`src/rtl/rbs_pipelined_subtractor_pkg.sv`:
```
// Shared constants and slice arithmetic for the pipelined ripple-borrow subtractor
// (the pipelined ripple-carry adder uses the same package).
package rbs_pipelined_subtractor_pkg;

  localparam int DEF_WIDTH  = 16;
  localparam int DEF_STAGES = 4;
  localparam int DEF_SW     = DEF_WIDTH / DEF_STAGES;

  typedef struct packed {
    logic              bo;
    logic [DEF_SW-1:0] ds;
  } sliceRes_t;

  // One slice worked in SW+1 bits so the borrow out falls out as the top bit.
  function automatic sliceRes_t subSlice(input logic [DEF_SW-1:0] as,
                                         input logic [DEF_SW-1:0] bs,
                                         input logic              bi);
    logic [DEF_SW:0] full;
    full = {1'b0, as} - {1'b0, bs} - {{DEF_SW{1'b0}}, bi};
    return sliceRes_t'(full);
  endfunction

endpackage

```
`src/rtl/rbs_pipelined_subtractor_if.sv`:
```
// Operand/result handshake bundle: master is the producer/consumer side,
// slave is the subtractor.
interface rbs_pipelined_subtractor_if
  import rbs_pipelined_subtractor_pkg::*;
#(
  parameter int WIDTH = DEF_WIDTH
);

  logic             in_valid;
  logic             in_ready;
  logic [WIDTH-1:0] a;
  logic [WIDTH-1:0] b;
  logic             bin;
  logic             out_valid;
  logic             out_ready;
  logic [WIDTH-1:0] d;
  logic             bout;
  logic             ovf;

  modport master (
    output in_valid, a, b, bin, out_ready,
    input  in_ready, out_valid, d, bout, ovf
  );

  modport slave (
    input  in_valid, a, b, bin, out_ready,
    output in_ready, out_valid, d, bout, ovf
  );

endinterface

```
`src/rtl/rbs_pipelined_subtractor_slice.sv`:
```
// Combinational SW-bit ripple-borrow slice: {bo, ds} = as - bs - bi.
module rbs_slice
  import rbs_pipelined_subtractor_pkg::*;
#(
  parameter int SW = DEF_SW
) (
  input  logic [SW-1:0] as,
  input  logic [SW-1:0] bs,
  input  logic          bi,
  output logic [SW-1:0] ds,
  output logic          bo
);

  // The shared helper is fixed at the default slice width; other widths inline it.
  if (SW == DEF_SW) begin : gShared
    sliceRes_t res;
    assign res = subSlice(as, bs, bi);
    assign bo  = res.bo;
    assign ds  = res.ds;
  end else begin : gInline
    assign {bo, ds} = {1'b0, as} - {1'b0, bs} - {{SW{1'b0}}, bi};
  end

endmodule

```
`src/rtl/rbs_pipelined_subtractor.sv`:
```
// Slice-pipelined ripple-borrow subtractor D = A - B - bin with valid/ready and a
// single global stall. Needs STAGES >= 2 and WIDTH a multiple of STAGES.
module rbs_pipelined_subtractor
  import rbs_pipelined_subtractor_pkg::*;
#(
  parameter int WIDTH  = DEF_WIDTH,
  parameter int STAGES = DEF_STAGES
) (
  input  logic                       clock,
  input  logic                       rst_n,
  rbs_pipelined_subtractor_if.slave  bus
);

  localparam int SW = WIDTH / STAGES;

  logic                       adv;
  logic [STAGES-1:0]          valid_q, valid_d;
  logic [STAGES-1:0]          borrow_q;
  logic [STAGES-1:0]          stageBo;
  logic [STAGES-1:0]          stageBi;
  logic [STAGES-1:0][SW-1:0]  sliceA, sliceB, stageDs, alignedDs;
  logic                       ovfStage_q, ovfStage_d;
  logic                       outValid_q, bout_q, ovf_q;
  logic [WIDTH-1:0]           d_q;

  assign adv          = !outValid_q || bus.out_ready;
  assign bus.in_ready = adv;

  for (genvar k = 0; k < STAGES; k++) begin : gStage
    if (k == 0) begin : gHead
      assign sliceA[k]  = bus.a[SW-1:0];
      assign sliceB[k]  = bus.b[SW-1:0];
      assign stageBi[k] = bus.bin;
    end else begin : gSkew
      logic [SW-1:0] aDly_q [k];
      logic [SW-1:0] bDly_q [k];

      // Slice k waits k cycles so it meets the borrow rippling up from slice k-1.
      always_ff @(posedge clock or negedge rst_n) begin
        if (!rst_n) begin
          for (int j = 0; j < k; j++) begin
            aDly_q[j] <= '0;
            bDly_q[j] <= '0;
          end
        end else if (adv) begin
          aDly_q[0] <= bus.a[k*SW +: SW];
          bDly_q[0] <= bus.b[k*SW +: SW];
          for (int j = 1; j < k; j++) begin
            aDly_q[j] <= aDly_q[j-1];
            bDly_q[j] <= bDly_q[j-1];
          end
        end
      end

      assign sliceA[k]  = aDly_q[k-1];
      assign sliceB[k]  = bDly_q[k-1];
      assign stageBi[k] = borrow_q[k-1];
    end

    rbs_slice #(.SW(SW)) uSlice (
      .as (sliceA[k]),
      .bs (sliceB[k]),
      .bi (stageBi[k]),
      .ds (stageDs[k]),
      .bo (stageBo[k])
    );

    logic [SW-1:0] dsDly_q [STAGES-k];

    always_ff @(posedge clock or negedge rst_n) begin
      if (!rst_n) begin
        for (int j = 0; j < STAGES - k; j++) begin
          dsDly_q[j] <= '0;
        end
      end else if (adv) begin
        dsDly_q[0] <= stageDs[k];
        for (int j = 1; j < STAGES - k; j++) begin
          dsDly_q[j] <= dsDly_q[j-1];
        end
      end
    end

    assign alignedDs[k] = dsDly_q[STAGES-1-k];
  end

  assign valid_d = {valid_q[STAGES-2:0], bus.in_valid};

  // Overflow is judged where the top slice resolves, using its skewed operand sign bits.
  assign ovfStage_d = (sliceA[STAGES-1][SW-1] != sliceB[STAGES-1][SW-1]) &&
                      (stageDs[STAGES-1][SW-1] != sliceA[STAGES-1][SW-1]);

  always_ff @(posedge clock or negedge rst_n) begin
    if (!rst_n) begin
      valid_q    <= '0;
      borrow_q   <= '0;
      ovfStage_q <= 1'b0;
      outValid_q <= 1'b0;
      d_q        <= '0;
      bout_q     <= 1'b0;
      ovf_q      <= 1'b0;
    end else if (adv) begin
      valid_q    <= valid_d;
      borrow_q   <= stageBo;
      ovfStage_q <= ovfStage_d;
      outValid_q <= valid_q[STAGES-1];
      d_q        <= alignedDs;
      bout_q     <= borrow_q[STAGES-1];
      ovf_q      <= ovfStage_q;
    end
  end

  assign bus.out_valid = outValid_q;
  assign bus.d         = d_q;
  assign bus.bout      = bout_q;
  assign bus.ovf       = ovf_q;

endmodule

```
`src/flat_wrapper.sv`:
```
// flat-port wrapper written by rule: the top's interface ports become plain ports
module rbs_pipelined_subtractor_flat import rbs_pipelined_subtractor_pkg::*;
#(
  parameter int WIDTH  = DEF_WIDTH,
  parameter int STAGES = DEF_STAGES
)
  (clock, rst_n, bus_in_valid, bus_a, bus_b, bus_bin, bus_out_ready, bus_in_ready, bus_out_valid, bus_d, bus_bout, bus_ovf);
  rbs_pipelined_subtractor_if #(.WIDTH(WIDTH)) bus_i ();
  input  logic clock;
  input  logic rst_n;
  input wire logic [$bits(bus_i.in_valid)-1:0] bus_in_valid;
  input wire logic [$bits(bus_i.a)-1:0] bus_a;
  input wire logic [$bits(bus_i.b)-1:0] bus_b;
  input wire logic [$bits(bus_i.bin)-1:0] bus_bin;
  input wire logic [$bits(bus_i.out_ready)-1:0] bus_out_ready;
  output wire logic [$bits(bus_i.in_ready)-1:0] bus_in_ready;
  output wire logic [$bits(bus_i.out_valid)-1:0] bus_out_valid;
  output wire logic [$bits(bus_i.d)-1:0] bus_d;
  output wire logic [$bits(bus_i.bout)-1:0] bus_bout;
  output wire logic [$bits(bus_i.ovf)-1:0] bus_ovf;
  assign bus_i.in_valid = bus_in_valid;
  assign bus_i.a = bus_a;
  assign bus_i.b = bus_b;
  assign bus_i.bin = bus_bin;
  assign bus_i.out_ready = bus_out_ready;
  assign bus_in_ready = bus_i.in_ready;
  assign bus_out_valid = bus_i.out_valid;
  assign bus_d = bus_i.d;
  assign bus_bout = bus_i.bout;
  assign bus_ovf = bus_i.ovf;
  rbs_pipelined_subtractor #(.WIDTH(WIDTH), .STAGES(STAGES)) u_core (.clock(clock), .rst_n(rst_n), .bus(bus_i));
endmodule
```
`config.mk`:
```
export PLATFORM = asap7
export DESIGN_NAME = rbs_pipelined_subtractor_flat
export DESIGN_NICKNAME = d
export VERILOG_FILES = /design/src/rtl/rbs_pipelined_subtractor_pkg.sv /design/src/rtl/rbs_pipelined_subtractor_if.sv /design/src/rtl/rbs_pipelined_subtractor_slice.sv /design/src/rtl/rbs_pipelined_subtractor.sv /design/src/flat_wrapper.sv
export SDC_FILE = /design/constraint.sdc
export NUM_CORES = 1
export LEC_CHECK = 0
export BUFFER_PORTS_ARGS = -buffer_cell BUFx2_ASAP7_75t_R
export CAP_MARGIN = 10
export CORE_ASPECT_RATIO = 0.7
export CORE_MARGIN = 1.2
export CORE_UTILIZATION = 30
export CORNER = BC
export CTS_CLUSTER_SIZE = 10
export DETAILED_ROUTE_END_ITERATION = 8
export MAX_ROUTING_LAYER = M5
export PLACE_DENSITY = 0.58
export SETUP_SLACK_MARGIN = 50.0
export SLEW_MARGIN = 20
export SYNTH_ARGS = -nofsm -noshare
export SYNTH_HDL_FRONTEND = slang
export SYNTH_SLANG_ARGS = --single-unit
```
`constraint.sdc`:
```
# times in ps, capacitances in fF
create_clock -name clock -period 242 [get_ports clock]
set_input_delay 12.1 -clock clock [delete_from_list [all_inputs] [get_ports clock]]
set_output_delay 12.1 -clock clock [all_outputs]
set_load 1 [all_outputs]
```
# Word-level counts from Yosys, hierarchy flattened

Index checks and enable logic that the tools add are counted.

Add/sub/neg operators: 8
Multipliers: 0
Div/mod/pow operators: 0
$lt $le $gt $ge: 0
Eq/ne operators: 2
Shifts and indexed selects: 0
Mux-type cells: 0
Bitwise logic cells: 0
Reductions and logical operators: 3

Operators by type and width:

| operator                  | number |
|---|---|
| subtractor 4 x 4 -> 5 bit | 4 |
| subtractor 5 x 1 -> 5 bit | 4 |
| inequality test 1 bit     | 2 |
| logical AND 1 bit         | 1 |
| logical NOT 1 bit         | 1 |
| logical OR 1 bit          | 1 |

Register bits: 116
Bits in latches: 0
Bits in writable memories: 0
ROM bits: 0
Input bits: 37
Output and inout port bits: 20
Word-level logic and storage cells: 42
Memories: 0

# Depth between registers and ports, before layout

Gate-level depths: netlist (run 1).

Depth in word-level cells: 4
Gate-level depth with buffers: 9
Gate-level depth less buffers: 9

# By module

Synthesis (run 1) repeated with hierarchy kept, for this count alone.

Cells, all modules: 480
Area total of the unflattened synthesis: 77.755 µm²

Modules (own cells, without submodules):

| module                   | instances | cells an instance | area an instance (µm²) | seq. area each (µm²) |
|---|---|---|---|---|
| rbs_pipelined_subtractor | 1         | 424               | 71.223                 | 43.973 |
| rbs_slice                | 4         | 14                | 1.633                  | 0.000 |

# Worst setup path after synthesis (run 1)

Ideal clock, no wire load.

Path kind: register -> register
From: register u_core.borrow_q[0]
To: register u_core.gStage[1].dsDly_q[11] (netlist bit)
Library setup time: 14.7 ps
Arrival time: 191.1 ps
Data required time: 227.3 ps
Setup slack: 36.2 ps
Cell stages (with the launch flop): 10
Path buffers: 0
Clock period less this slack: 205.8 ps
Cell sequence: DFFASRHQNx1 -> INVx1 -> FAx1 -> INVx1 -> FAx1 -> INVx1 -> FAx1 -> XNOR2x2 -> XNOR2x2 -> OA21x2

Cells in the longest elaborated chain, start to end: 1

Ends and longest elaborated chain:

| item                          | line                               | source |
|---|---|---|
| start, declared               | rbs_pipelined_subtractor.sv:18     | `logic [STAGES-1:0] borrow_q;` |
| start signal, assigned        | rbs_pipelined_subtractor.sv:103    | `borrow_q <= stageBo;` |
| subtractor 5 x 1 -> 5 bit     | rbs_pipelined_subtractor_pkg.sv:19 | `full = {1'b0, as} - {1'b0, bs} - {{DEF_SW{1'b0}}, bi};` |
| end signal, assigned by index | rbs_pipelined_subtractor.sv:78     | `dsDly_q[j] <= dsDly_q[j-1];` |
| end, declared                 | rbs_pipelined_subtractor.sv:68     | `logic [SW-1:0] dsDly_q [STAGES-k];` |

No other way between the ends.
A chain may end at the register's enable or synchronous reset.

# Worst setup path after layout (run 1)

Same ends and word-level chain as after synthesis.

==> results of run 1 <==
## where the power goes
part,internal [mW],leakage [nW],switching (mW)
clock,0.506,4.60,0.325
combinational,0.746,31.3,0.579
sequential,1.17,13.9,0.218
## Yosys cell counts
library cell | n | share of area
AND2x2_ASAP7_75t_R | 48 | 0.055
BUFx12f_ASAP7_75t_R | 2 | 0.0069
FAx1_ASAP7_75t_R | 11 | 0.029
XNOR2x2_ASAP7_75t_R | 10 | 0.021
MAJx2_ASAP7_75t_R | 8 | 0.014
OAI21x1_ASAP7_75t_R | 1 | 0.0015
BUFx3_ASAP7_75t_R | 13 | 0.015
AO21x1_ASAP7_75t_R | 39 | 0.045
DFFASRHQNx1_ASAP7_75t_R | 116 | 0.58
BUFx6f_ASAP7_75t_R | 4 | 0.0077
NAND2x1_ASAP7_75t_R | 34 | 0.039
NOR2x1_ASAP7_75t_R | 34 | 0.039
AND4x1_ASAP7_75t_R | 1 | 0.0013
TIEHIx1_ASAP7_75t_R | 1 | 0.00057
BUFx4f_ASAP7_75t_R | 1 | 0.0015
OA21x2_ASAP7_75t_R | 33 | 0.044
INVx2_ASAP7_75t_R | 1 | 0.00077
AOI21x1_ASAP7_75t_R | 41 | 0.063
INVx1_ASAP7_75t_R | 49 | 0.028
OR3x1_ASAP7_75t_R | 3 | 0.0034
BUFx2_ASAP7_75t_R | 5 | 0.0048
NOR2x2_ASAP7_75t_R | 1 | 0.0019
## registers in the layout (all words and copies together), names as in the netlist
register,flops
u_core.gStage.dsDly_q,28
u_core.gStage.gSkew.aDly_q,24
u_core.gStage.gSkew.bDly_q,24
u_core.bus.d,16
u_core.alignedDs,12
u_core.borrow_q,4
u_core.valid_q,4
u_core.bus.bout,1
u_core.bus.out_valid,1
u_core.bus.ovf,1
u_core.ovfStage_q,1
## per-layer routing
layer,up-vias,GRT usage,part of all wire
M1,1936,-,-
M2,2748,0.119,0.44
M3,163,0.0937,0.46
M4,44,0.0192,0.060
M5,0,0.0184,0.036
M6,0,-,0
M7,-,-,0
## kinds of logic (layout without fill, tap and decap cells)
kind of cell	count (synthesis)	count (layout)
buf+inv	75	295
other cells	1	116
xor+xnor	10	10
fa+ha+maj	19	19
flops	116	116
simple gates	121	121
compound gates	114	114
## metrics by stage
stage / utilization / power, mW / setup WS [ps] / hold WS, ps
3_3_place_gp: 0.353 / 2.56 / 31.2 / 27.0
4_1_cts: 0.413 / 3.51 / 26.6 / 1.10
5_1_grt: 0.419 / 3.68 / 20.7 / 0.364
6_report: 0.419 / 3.54 / 28.2 / 2.42
2_1_floorplan: - / 2.42 / 36.2 / -4.80
3_5_place_dp: 0.353 / 2.58 / 29.3 / 27.1
## timing repair
item                                   CTS  global route
gates resized for setup                  8             3
hold buffers                           125             0
endpoints found under the hold margin   75             0
setup buffers                            3            14
setup endpoints to repair                5            10
gates cloned                             0             3
pin swaps                                5             4
## path summary, 6_finish.rpt
kind	slack [ps]	to	depth (start not counted)
setup / recovery	28	u_core.gStage[1].dsDly_q[11]	9
hold / removal	2	u_core.gStage[3].gSkew.bDly_q[10]	5
setup reg to reg	28	u_core.gStage[1].dsDly_q[11]	9
hold reg to reg	36	u_core.alignedDs[4]	1
max in group asynchronous	174	u_core.gStage[3].gSkew.bDly_q[7]	5
min in group clock	3	u_core.borrow_q[0]	6
## area by class of cell
type	count	area, sq um
timing repair inverter	2	0.175
clock inverter	11	0.889
fill	1208	143
multi-input combinational	264	27.2
tap	96	2.80
inverter	50	2.36
sequential	116	44.0
tie	116	5.07
clock buffer	21	4.18
timing repair buffer	211	16.3
## critical path, delay by kind of cell, from the launching register on
family | cells | cell delay, ps
adders and majority gates | 3 | 54
xor gates and xnor gates | 2 | 49
DFF | 1 | 43
buffers and inverters | 3 | 39
AOI/OAI and AO/OA | 1 | 14
==> metrics.txt, run 1 <==
number of buffers added on ports 56; detailed router's first-iteration violation count 148; global-route usage over all layers 0.0662; Achievable Freq 4680 MHz; placed wire-length estimate after detailed placement 849 um; total number of vias 4891; beginning of the critical path u_core.borrow_q[0]; outcome completed; vias in the first global route 4766; number of maximum-capacitance constraint violations 0; unrepaired setup endpoints after global routing true; standard-cell rows 48; slowest cell on the critical path DFFASRHQNx1_ASAP7_75t_R; complex-gate fraction of the synthesized area 0.153; sum of routed wire length over all layers 1330 um; vertical die dimension 15.7 um; basic-gate share of the synthesized area counting and, or, nand and nor cells 0.140; final standard cell count with taps included and fillers excluded 887; Layout Cell Area excl Fill 103 sq um; placeable core region 246 sq um; Min-Delay Path Class in2async; largest family of logic cells by synthesized area compound AO/OA/AOI/OAI gates; width of the chip 21.4 um; worst slew margin relative to its limit 0.537; Final Hold Viols 0; weighted congestion at the end of routability-driven global placement 0.545; H-tree lvl count 4; Final period util 0.883; worst r2r src u_core.borrow_q[0]; Worst Path Arrival 260 ps; type of the setup path with the least slack reg2reg; leakage 49.8 nW; routed length per placed instance 1.50 um; Initial Util 0.310; most common cell after layout, fill and taps aside BUFx2_ASAP7_75t_R; overflow left after global routing 0; kind of start point of the critical path flop; required time worst endpoint 288 ps; buffer depth of the longest clock path 2; distinct cell type count after synthesis 22; placed instance area 86.8 sq um; area grow syn2layout 35.2%; Synthesis Warnings 1; fraction of final layout cells sized beyond drive strength 1 0.444; vias per cell 5.51; Slew Limit Fails 0; sinks on the clock net 116; shortest clock period the worst path allows after layout 214 ps; Avg Cell Area, Syn 0.167 sq um; Power per Cell Area 34400 nW/um^2; number of storage elements in the synthesis netlist 116; top-level I/O count 57; critical path endpoint category flop; Final setup violation count 0; most frequent cells in the layout 179 x BUFx2_ASAP7_75t_R, 116 x DFFASRHQNx1_ASAP7_75t_R, 116 x TIEHIx1_ASAP7_75t_R, 48 x AND2x2_ASAP7_75t_R, 44 x INVx1_ASAP7_75t_R; Cell Chain, Critical Path INVx1 > FAx1 > INVx1 > FAx1 > INVx1 > FAx1 > XNOR2x2 > XNOR2x2 > OA21x2; register clock-pin slew on the reported worst setup and hold paths 12 ps; sequential share of the synthesized area 0.577; buffer type at the clock tree root BUFx4_ASAP7_75t_R; clock insertion delay at the later pin of the skew report 63 ps; maximum fanout count along the critical path 2; VDD IR-drop max 0.00801 V; aggregate negative setup slack 0 ps; gate count after technology mapping 456; parity-gate share of the synthesized area counting xor and xnor cells 0.0211; largest net degree at the start of global routing 59; Routed M4 length 80 um; clock tree from TritonCTS done; post-route M2 wirelength 590 um; iteration count of the initial detailed-routing pass 3; total clock buffers created by CTS 17; Die Footprint 337 sq um; number of remaining DRC errors 0; share of synthesized cell area in full adder, half adder and majority cells 0.0433; remaining antenna violation count after routing 0; global-route wire length before repair 2220 um; Clock Skews 4.02 ps; number of antenna repair diodes 0; actual slew at the worst max-slew pin 148 ps; netlist area before placement 76.2 sq um; total placed cells including tap cells 710; Largest stage delay, worst path 43 ps; Nets 826; M3 WL 615 um
Power figures use the tool's default switching activity.
==> inputs of run 2 (changes only) <==
Settings changed: ABC_AREA from default to 1.
==> run 2 against run 1 <==
- power rose by 6.0%
- global-route usage hardly changed
- register-to-register slack gained 26 ps
- largest power group is now combinational logic
- highest routed layer unchanged
- critical path type unchanged
- largest cell class unchanged
==> metrics.txt, run 2 <==
routed length per placed instance 1.41 um; Post-synth ARST share 1.00; Die Footprint 342 sq um; Synthesis Warnings 1; number of maximum-capacitance constraint violations 0; maximum fanout count along the critical path 2; global-route wire length before repair 2230 um; top cell family by delay on the critical path flip-flops; shortest clock period the worst path allows after layout 187 ps; Clock Skews 4.21 ps; fin worst setup slack 54.5 ps; primary flip-flop cell chosen by synthesis mapping DFFASRHQNx1_ASAP7_75t_R; area share of the leading cell type in the synthesized netlist 0.568; overflow left after global routing 0; netlist area before placement 77.4 sq um; VDD IR-drop max 0.00816 V; vias per cell 5.40; placed wire-length estimate after detailed placement 807 um; Synth area leaders DFFASRHQNx1_ASAP7_75t_R 57%, NOR2x1_ASAP7_75t_R 11%, AO21x1_ASAP7_75t_R 7.8%, INVx1_ASAP7_75t_R 4.2%, NAND2x1_ASAP7_75t_R 3.3%; critical path endpoint category flop; Worst Path Arrival 233 ps; M3 WL 557 um; leakage 46.6 nW; fraction of final layout cells sized beyond drive strength 1 0.357; number of buffers added on ports 56; outcome completed; Nets 851; H-tree lvl count 4; Achievable Freq 5330 MHz; total clock buffers created by CTS 17; top cell type by total area after synthesis DFFASRHQNx1_ASAP7_75t_R; sum of routed wire length over all layers 1290 um; Final period util 0.775; slowest cell on the critical path DFFASRHQNx1_ASAP7_75t_R; iteration count of the initial detailed-routing pass 3; most common cell after layout, fill and taps aside BUFx2_ASAP7_75t_R; sequential share of the synthesized area 0.568; required time worst endpoint 287 ps; top flop regs u_core.gStage.dsDly_q: 28 flops, u_core.gStage.gSkew.aDly_q: 24 flops, u_core.gStage.gSkew.bDly_q: 24 flops; global-route usage over all layers 0.0658; vias in the first global route 4778; clock tree from TritonCTS done; post-route M2 wirelength 596 um; Min-Delay Path Class in2async; most frequent cells in the layout 181 x BUFx2_ASAP7_75t_R, 116 x DFFASRHQNx1_ASAP7_75t_R, 116 x TIEHIx1_ASAP7_75t_R, 93 x NOR2x1_ASAP7_75t_R, 71 x INVx1_ASAP7_75t_R; width of the chip 21.6 um; Routed M4 length 91 um; largest net degree at the start of global routing 73; Initial Util 0.306; leading cell type by number of instances after synthesis DFFASRHQNx1_ASAP7_75t_R; buffers and inverters on the worst path 3; buffer type at the clock tree root BUFx4_ASAP7_75t_R; largest register by flop count u_core.gStage.dsDly_q; gate count after technology mapping 491; register clock-pin slew on the reported worst setup and hold paths 11 ps; standard-cell rows 49; remaining antenna violation count after routing 0; kind of start point of the critical path flop; Power per Cell Area 36300 nW/um^2; actual slew at the worst max-slew pin 105 ps; number of storage elements in the synthesis netlist 116; area grow syn2layout 33.6%; Largest stage delay, worst path 45 ps; total number of vias 4936; Avg Cell Area, Syn 0.158 sq um; worst slew margin relative to its limit 0.672; Slew Limit Fails 0; weighted congestion at the end of routability-driven global placement 0.538; top-level I/O count 57; vertical die dimension 15.8 um; type of the setup path with the least slack reg2reg; sinks on the clock net 116; placeable core region 253 sq um; unrepaired setup endpoints after global routing true; number of antenna repair diodes 0; Synth top cells by count 116 x DFFASRHQNx1_ASAP7_75t_R, 93 x NOR2x1_ASAP7_75t_R, 75 x INVx1_ASAP7_75t_R; Cell Chain, Critical Path INVx2 > FAx1 > INVx1 > FAx1 > INVx1 > OAI21x1 > NAND2x1 > XOR2x2 > AOI21x1; Final Hold Viols 0; DP Worst Slack 50.2 ps; max reg flops 28; detailed router's first-iteration violation count 116; clock insertion delay at the later pin of the skew report 62 ps; distinct cell type count after synthesis 23; number of remaining DRC errors 0; aggregate negative setup slack 0 ps; buffer depth of the longest clock path 2; Final setup violation count 0
## run 2: changes by cell type after synthesis, sizes merged, moves of 22 or more
cell,previous run,this run
NOR2,35,93
AO21,39,91
AND2,48,9
AOI21,41,7
INV,50,76
OA21,33,11
## run 2: path summary, 6_finish.rpt
| path | to | depth (start not counted) | slack, ps | start |
|---|---|---|---|---|
| min reg2reg | u_core.bus.out_valid | 1 | 40 | u_core.valid_q[3] |
| max in group asynchronous | u_core.gStage[0].dsDly_q[12] | 5 | 202 | rst_n |
| max reg2reg | u_core.gStage[3].dsDly_q[3] | 9 | 55 | u_core.gStage[3].gSkew.bDly_q[0] |
| max | u_core.gStage[3].dsDly_q[3] | 9 | 55 | u_core.gStage[3].gSkew.bDly_q[0] |
| min | u_core.alignedDs[8] | 5 | 5 | rst_n |
| min in group clock | u_core.borrow_q[0] | 5 | 7 | bus_out_ready |
## run 2: routing by layer
metal / vias to the layer above / part of all wire / global-route usage
M1: 1994 / - / -
M2: 2722 / 0.46 / 0.125
M3: 178 / 0.43 / 0.0882
M4: 42 / 0.071 / 0.0205
M5: 0 / 0.032 / 0.0169
M6: 0 / 0 / -
M7: - / 0 / -
## run 2: through the flow
step | instances | total power [mW] | hold WS, ps | area (sq um) | utilization
5_1_grt | 914 | 3.91 | 4.48 | 103 | 0.409
4_1_cts | 907 | 3.74 | 0.736 | 102 | 0.405
6_report | 914 | 3.76 | 4.99 | 103 | 0.409
2_1_floorplan | 606 | 2.61 | -4.80 | 82.5 | -
3_3_place_gp | 745 | 2.74 | 17.5 | 87.3 | 0.345
3_5_place_dp | 745 | 2.74 | 16.9 | 87.3 | 0.345
## run 2: timing repair
item                                    in CTS  in global routing
setup buffers                                4                  7
hold buffers                               126                  0
resized for setup                            3                 13
endpoints found under the hold margin       99                  0
pin swaps                                    1                  4
endpoints found under the setup margin       2                 21
## run 2: worst reg2reg max path, stage delays in order (launching register included)
cell and delay (ps):
DFFASRHQNx1_ASAP7_75t_R 45, INVx2_ASAP7_75t_R 11, FAx1_ASAP7_75t_R 15, INVx1_ASAP7_75t_R 13, FAx1_ASAP7_75t_R 14, INVx1_ASAP7_75t_R 14
OAI21x1_ASAP7_75t_R 13, NAND2x1_ASAP7_75t_R 17, XOR2x2_ASAP7_75t_R 22, AOI21x1_ASAP7_75t_R 8
## run 2: power breakdown
| part | internal [mW] | switching [mW] | leakage (nW) |
|---|---|---|---|
| registers | 1.19 | 0.220 | 13.5 |
| logic | 0.772 | 0.695 | 28.2 |
| clock network | 0.554 | 0.327 | 4.95 |
| total | 2.51 | 1.24 | 46.6 |
## run 2: kinds of logic after synthesis
family                   synth area share
AO/OA/AOI/OAI                       0.152
buffers and inverters              0.0855
flip-flops                          0.568
AND/OR/NAND/NOR                     0.149
adder cells (fa/ha/maj)            0.0324
other                            0.000565
XOR/XNOR                           0.0124
## run 2: area by class of cell
class                   instances  area (sq um)
flip-flops and latches        116          44.0
well taps                      98          2.86
repair buffers                203          15.7
clock inverters                 9         0.758
fillers                      1259           149
tie cells                     116          5.07
clock buffers                  23          4.61
multi-input cells             273          27.0
inverters                      76          3.46
==> inputs of run 3 (changes only) <==
Clock period 242 ps to 180 ps, I/O delays scaled along.
==> run 3 against run 2 <==
- the run now ends with negative setup slack unresolved
- clock skew is 0.44 ps lower
- fmax is 0.90% higher
- die area stayed put
- clock power up 31%
- worst hold slack gained 0.11 ps
- via count increased by 12%
- largest power group unchanged
- power grew 60%
- final cell count up 7.8%
- largest cell class unchanged
- cell area is 18% higher
- register-to-register slack got worse by 60 ps
- non-clock buffer count grew 68
==> metrics.txt, run 3 (synthesis results as in run 2) <==
Power per Cell Area 49100 nW/um^2; outcome finished, violations left; Reg area 44.0 sq um; register clock-pin slew on the reported worst setup and hold paths 13 ps; vias per cell 5.60; Initial Util 0.306; overflow left after global routing 0; type of the setup path with the least slack reg2reg; max reg flops 28; Routed M4 length 100 um; total clock buffers created by CTS 17; aggregate negative setup slack -37.7 ps; actual slew at the worst max-slew pin 100 ps; number of antenna repair diodes 0; Final Hold Viols 0; standard-cell rows 49; worst slew margin relative to its limit 0.686; remaining antenna violation count after routing 0; placeable core region 253 sq um; total number of vias 5512; fraction of final layout cells sized beyond drive strength 1 0.490; Final setup violation count 16; most frequent cells in the layout 162 x BUFx2_ASAP7_75t_R, 116 x DFFASRHQNx1_ASAP7_75t_R, 116 x TIEHIx1_ASAP7_75t_R, 70 x INVx1_ASAP7_75t_R, 69 x AO21x1_ASAP7_75t_R; unrepaired setup endpoints after global routing true; Die Footprint 342 sq um; top-level I/O count 57; maximum fanout count along the critical path 2; M3 WL 761 um; sum of routed wire length over all layers 1630 um; iteration count of the initial detailed-routing pass 2; VDD IR-drop max 0.0103 V; shortest clock period the worst path allows after layout 186 ps; H-tree lvl count 4; width of the chip 21.6 um; number of maximum-capacitance constraint violations 0; clock insertion delay at the later pin of the skew report 63 ps; Final period util 1.03; detailed router's first-iteration violation count 164; critical path endpoint category flop; placed wire-length estimate after detailed placement 882 um; buffer depth of the longest clock path 2; kind of start point of the critical path flop; number of remaining DRC errors 0; most common cell after layout, fill and taps aside BUFx2_ASAP7_75t_R; largest net degree at the start of global routing 29; top flop regs u_core.gStage.dsDly_q: 28 flops, u_core.gStage.gSkew.aDly_q: 24 flops, u_core.gStage.gSkew.bDly_q: 24 flops; Clock Skews 3.77 ps; global-route wire length before repair 2660 um; Worst Path Arrival 232 ps; violated checks negative setup slack; Min-Delay Path Class in2reg; weighted congestion at the end of routability-driven global placement 0.536; routed length per placed instance 1.65 um; final-layout fill cell count 1226; post-route M2 wirelength 721 um; area grow syn2layout 58.2%; fin worst setup slack -5.82 ps; largest register by flop count u_core.gStage.dsDly_q; leakage 67.1 nW; Achievable Freq 5380 MHz; area of combinational cells with multiple inputs 31.4 sq um; sinks on the clock net 116; vias in the first global route 5360; worst-case hold slack 5.10 ps; number of buffers added on ports 56; buffer type at the clock tree root BUFx4_ASAP7_75t_R; vertical die dimension 15.8 um; Nets 922; clock tree from TritonCTS done; required time worst endpoint 227 ps; global-route usage over all layers 0.0805; Slew Limit Fails 0
==> run 3: cell count changes in the layout (fill, tap and decap cells not counted), sizes merged <==
| cell | change |
|---|---|
| BUF | +67 |
| INV | +4 |
==> run 3: final timing paths <==
| check | startpoint | to | slack, ps | cells after the start |
|---|---|---|---|---|
| setup / recovery | u_core.borrow_q[2] | u_core.gStage[3].dsDly_q[3] | -6 | 9 |
| hold / removal | bus_b[7] | u_core.gStage[1].gSkew.bDly_q[3] | 5 | 6 |
| setup reg to reg | u_core.borrow_q[2] | u_core.gStage[3].dsDly_q[3] | -6 | 9 |
| hold reg to reg | u_core.valid_q[3] | u_core.bus.out_valid | 39 | 1 |
| max in group asynchronous | rst_n | u_core.gStage[1].gSkew.bDly_q[0] | 125 | 6 |
| min in group asynchronous | rst_n | u_core.gStage[3].gSkew.aDly_q[5] | 12 | 6 |
==> run 3: routing by layer <==
metal,track usage,up-vias,part of all wire
M7,-,-,0
M6,-,0,0
M5,0.0160,0,0.026
M4,0.0226,46,0.062
M3,0.116,192,0.47
M2,0.149,3138,0.44
M1,-,2136,-
==> run 3: area by class of cell <==
| type | instances | share of cell area |
|---|---|---|
| flip-flops and latches | 116 | 0.359 |
| multi-input cells | 273 | 0.256 |
| repair buffers | 271 | 0.245 |
| tie cells | 116 | 0.0414 |
| clock buffers | 22 | 0.0352 |
| inverters | 76 | 0.0299 |
| well taps | 98 | 0.0233 |
| clock inverters | 10 | 0.00690 |
| repair inverters | 3 | 0.00333 |
==> run 3: critical path, cell delays in order, from the launching register on <==
cell	delay [ps]
DFFASRHQNx1_ASAP7_75t_R	43
INVx1_ASAP7_75t_R	13
FAx1_ASAP7_75t_R	14
INVx1_ASAP7_75t_R	13
FAx1_ASAP7_75t_R	15
INVx1_ASAP7_75t_R	14
OAI21x1_ASAP7_75t_R	12
NAND2x1_ASAP7_75t_R	16
XOR2x2_ASAP7_75t_R	23
AOI21x1_ASAP7_75t_R	7
==> run 3: metrics by stage <==
| stage | util | instances | total power [mW] | cell area (sq um) | setup slack, ps |
|---|---|---|---|---|---|
| after floorplan | - | 606 | 3.71 | 86.2 | -3.67 |
| after global placement | 0.365 | 768 | 3.93 | 92.2 | -4.97 |
| after detailed placement | 0.365 | 768 | 3.94 | 92.2 | -8.58 |
| after CTS | 0.472 | 970 | 5.89 | 119 | -8.88 |
| after global routing | 0.485 | 985 | 6.22 | 123 | -14.0 |
| final | 0.485 | 985 | 6.02 | 123 | -5.82 |
==> run 3: repair_timing <==
action,in CTS,in global routing
gates resized for setup,166,30
pin swaps,16,9
endpoints found under the hold margin,146,0
endpoints found under the setup margin,135,136
setup buffers,26,13
hold buffers,126,0
cloned,18,2
==> run 3: where the power goes <==
group	internal, mW	leakage, nW	switching (mW)
registers	1.60	13.5	0.381
clock network	0.699	4.71	0.450
logic	1.69	48.9	1.20
total	3.99	67.1	2.03
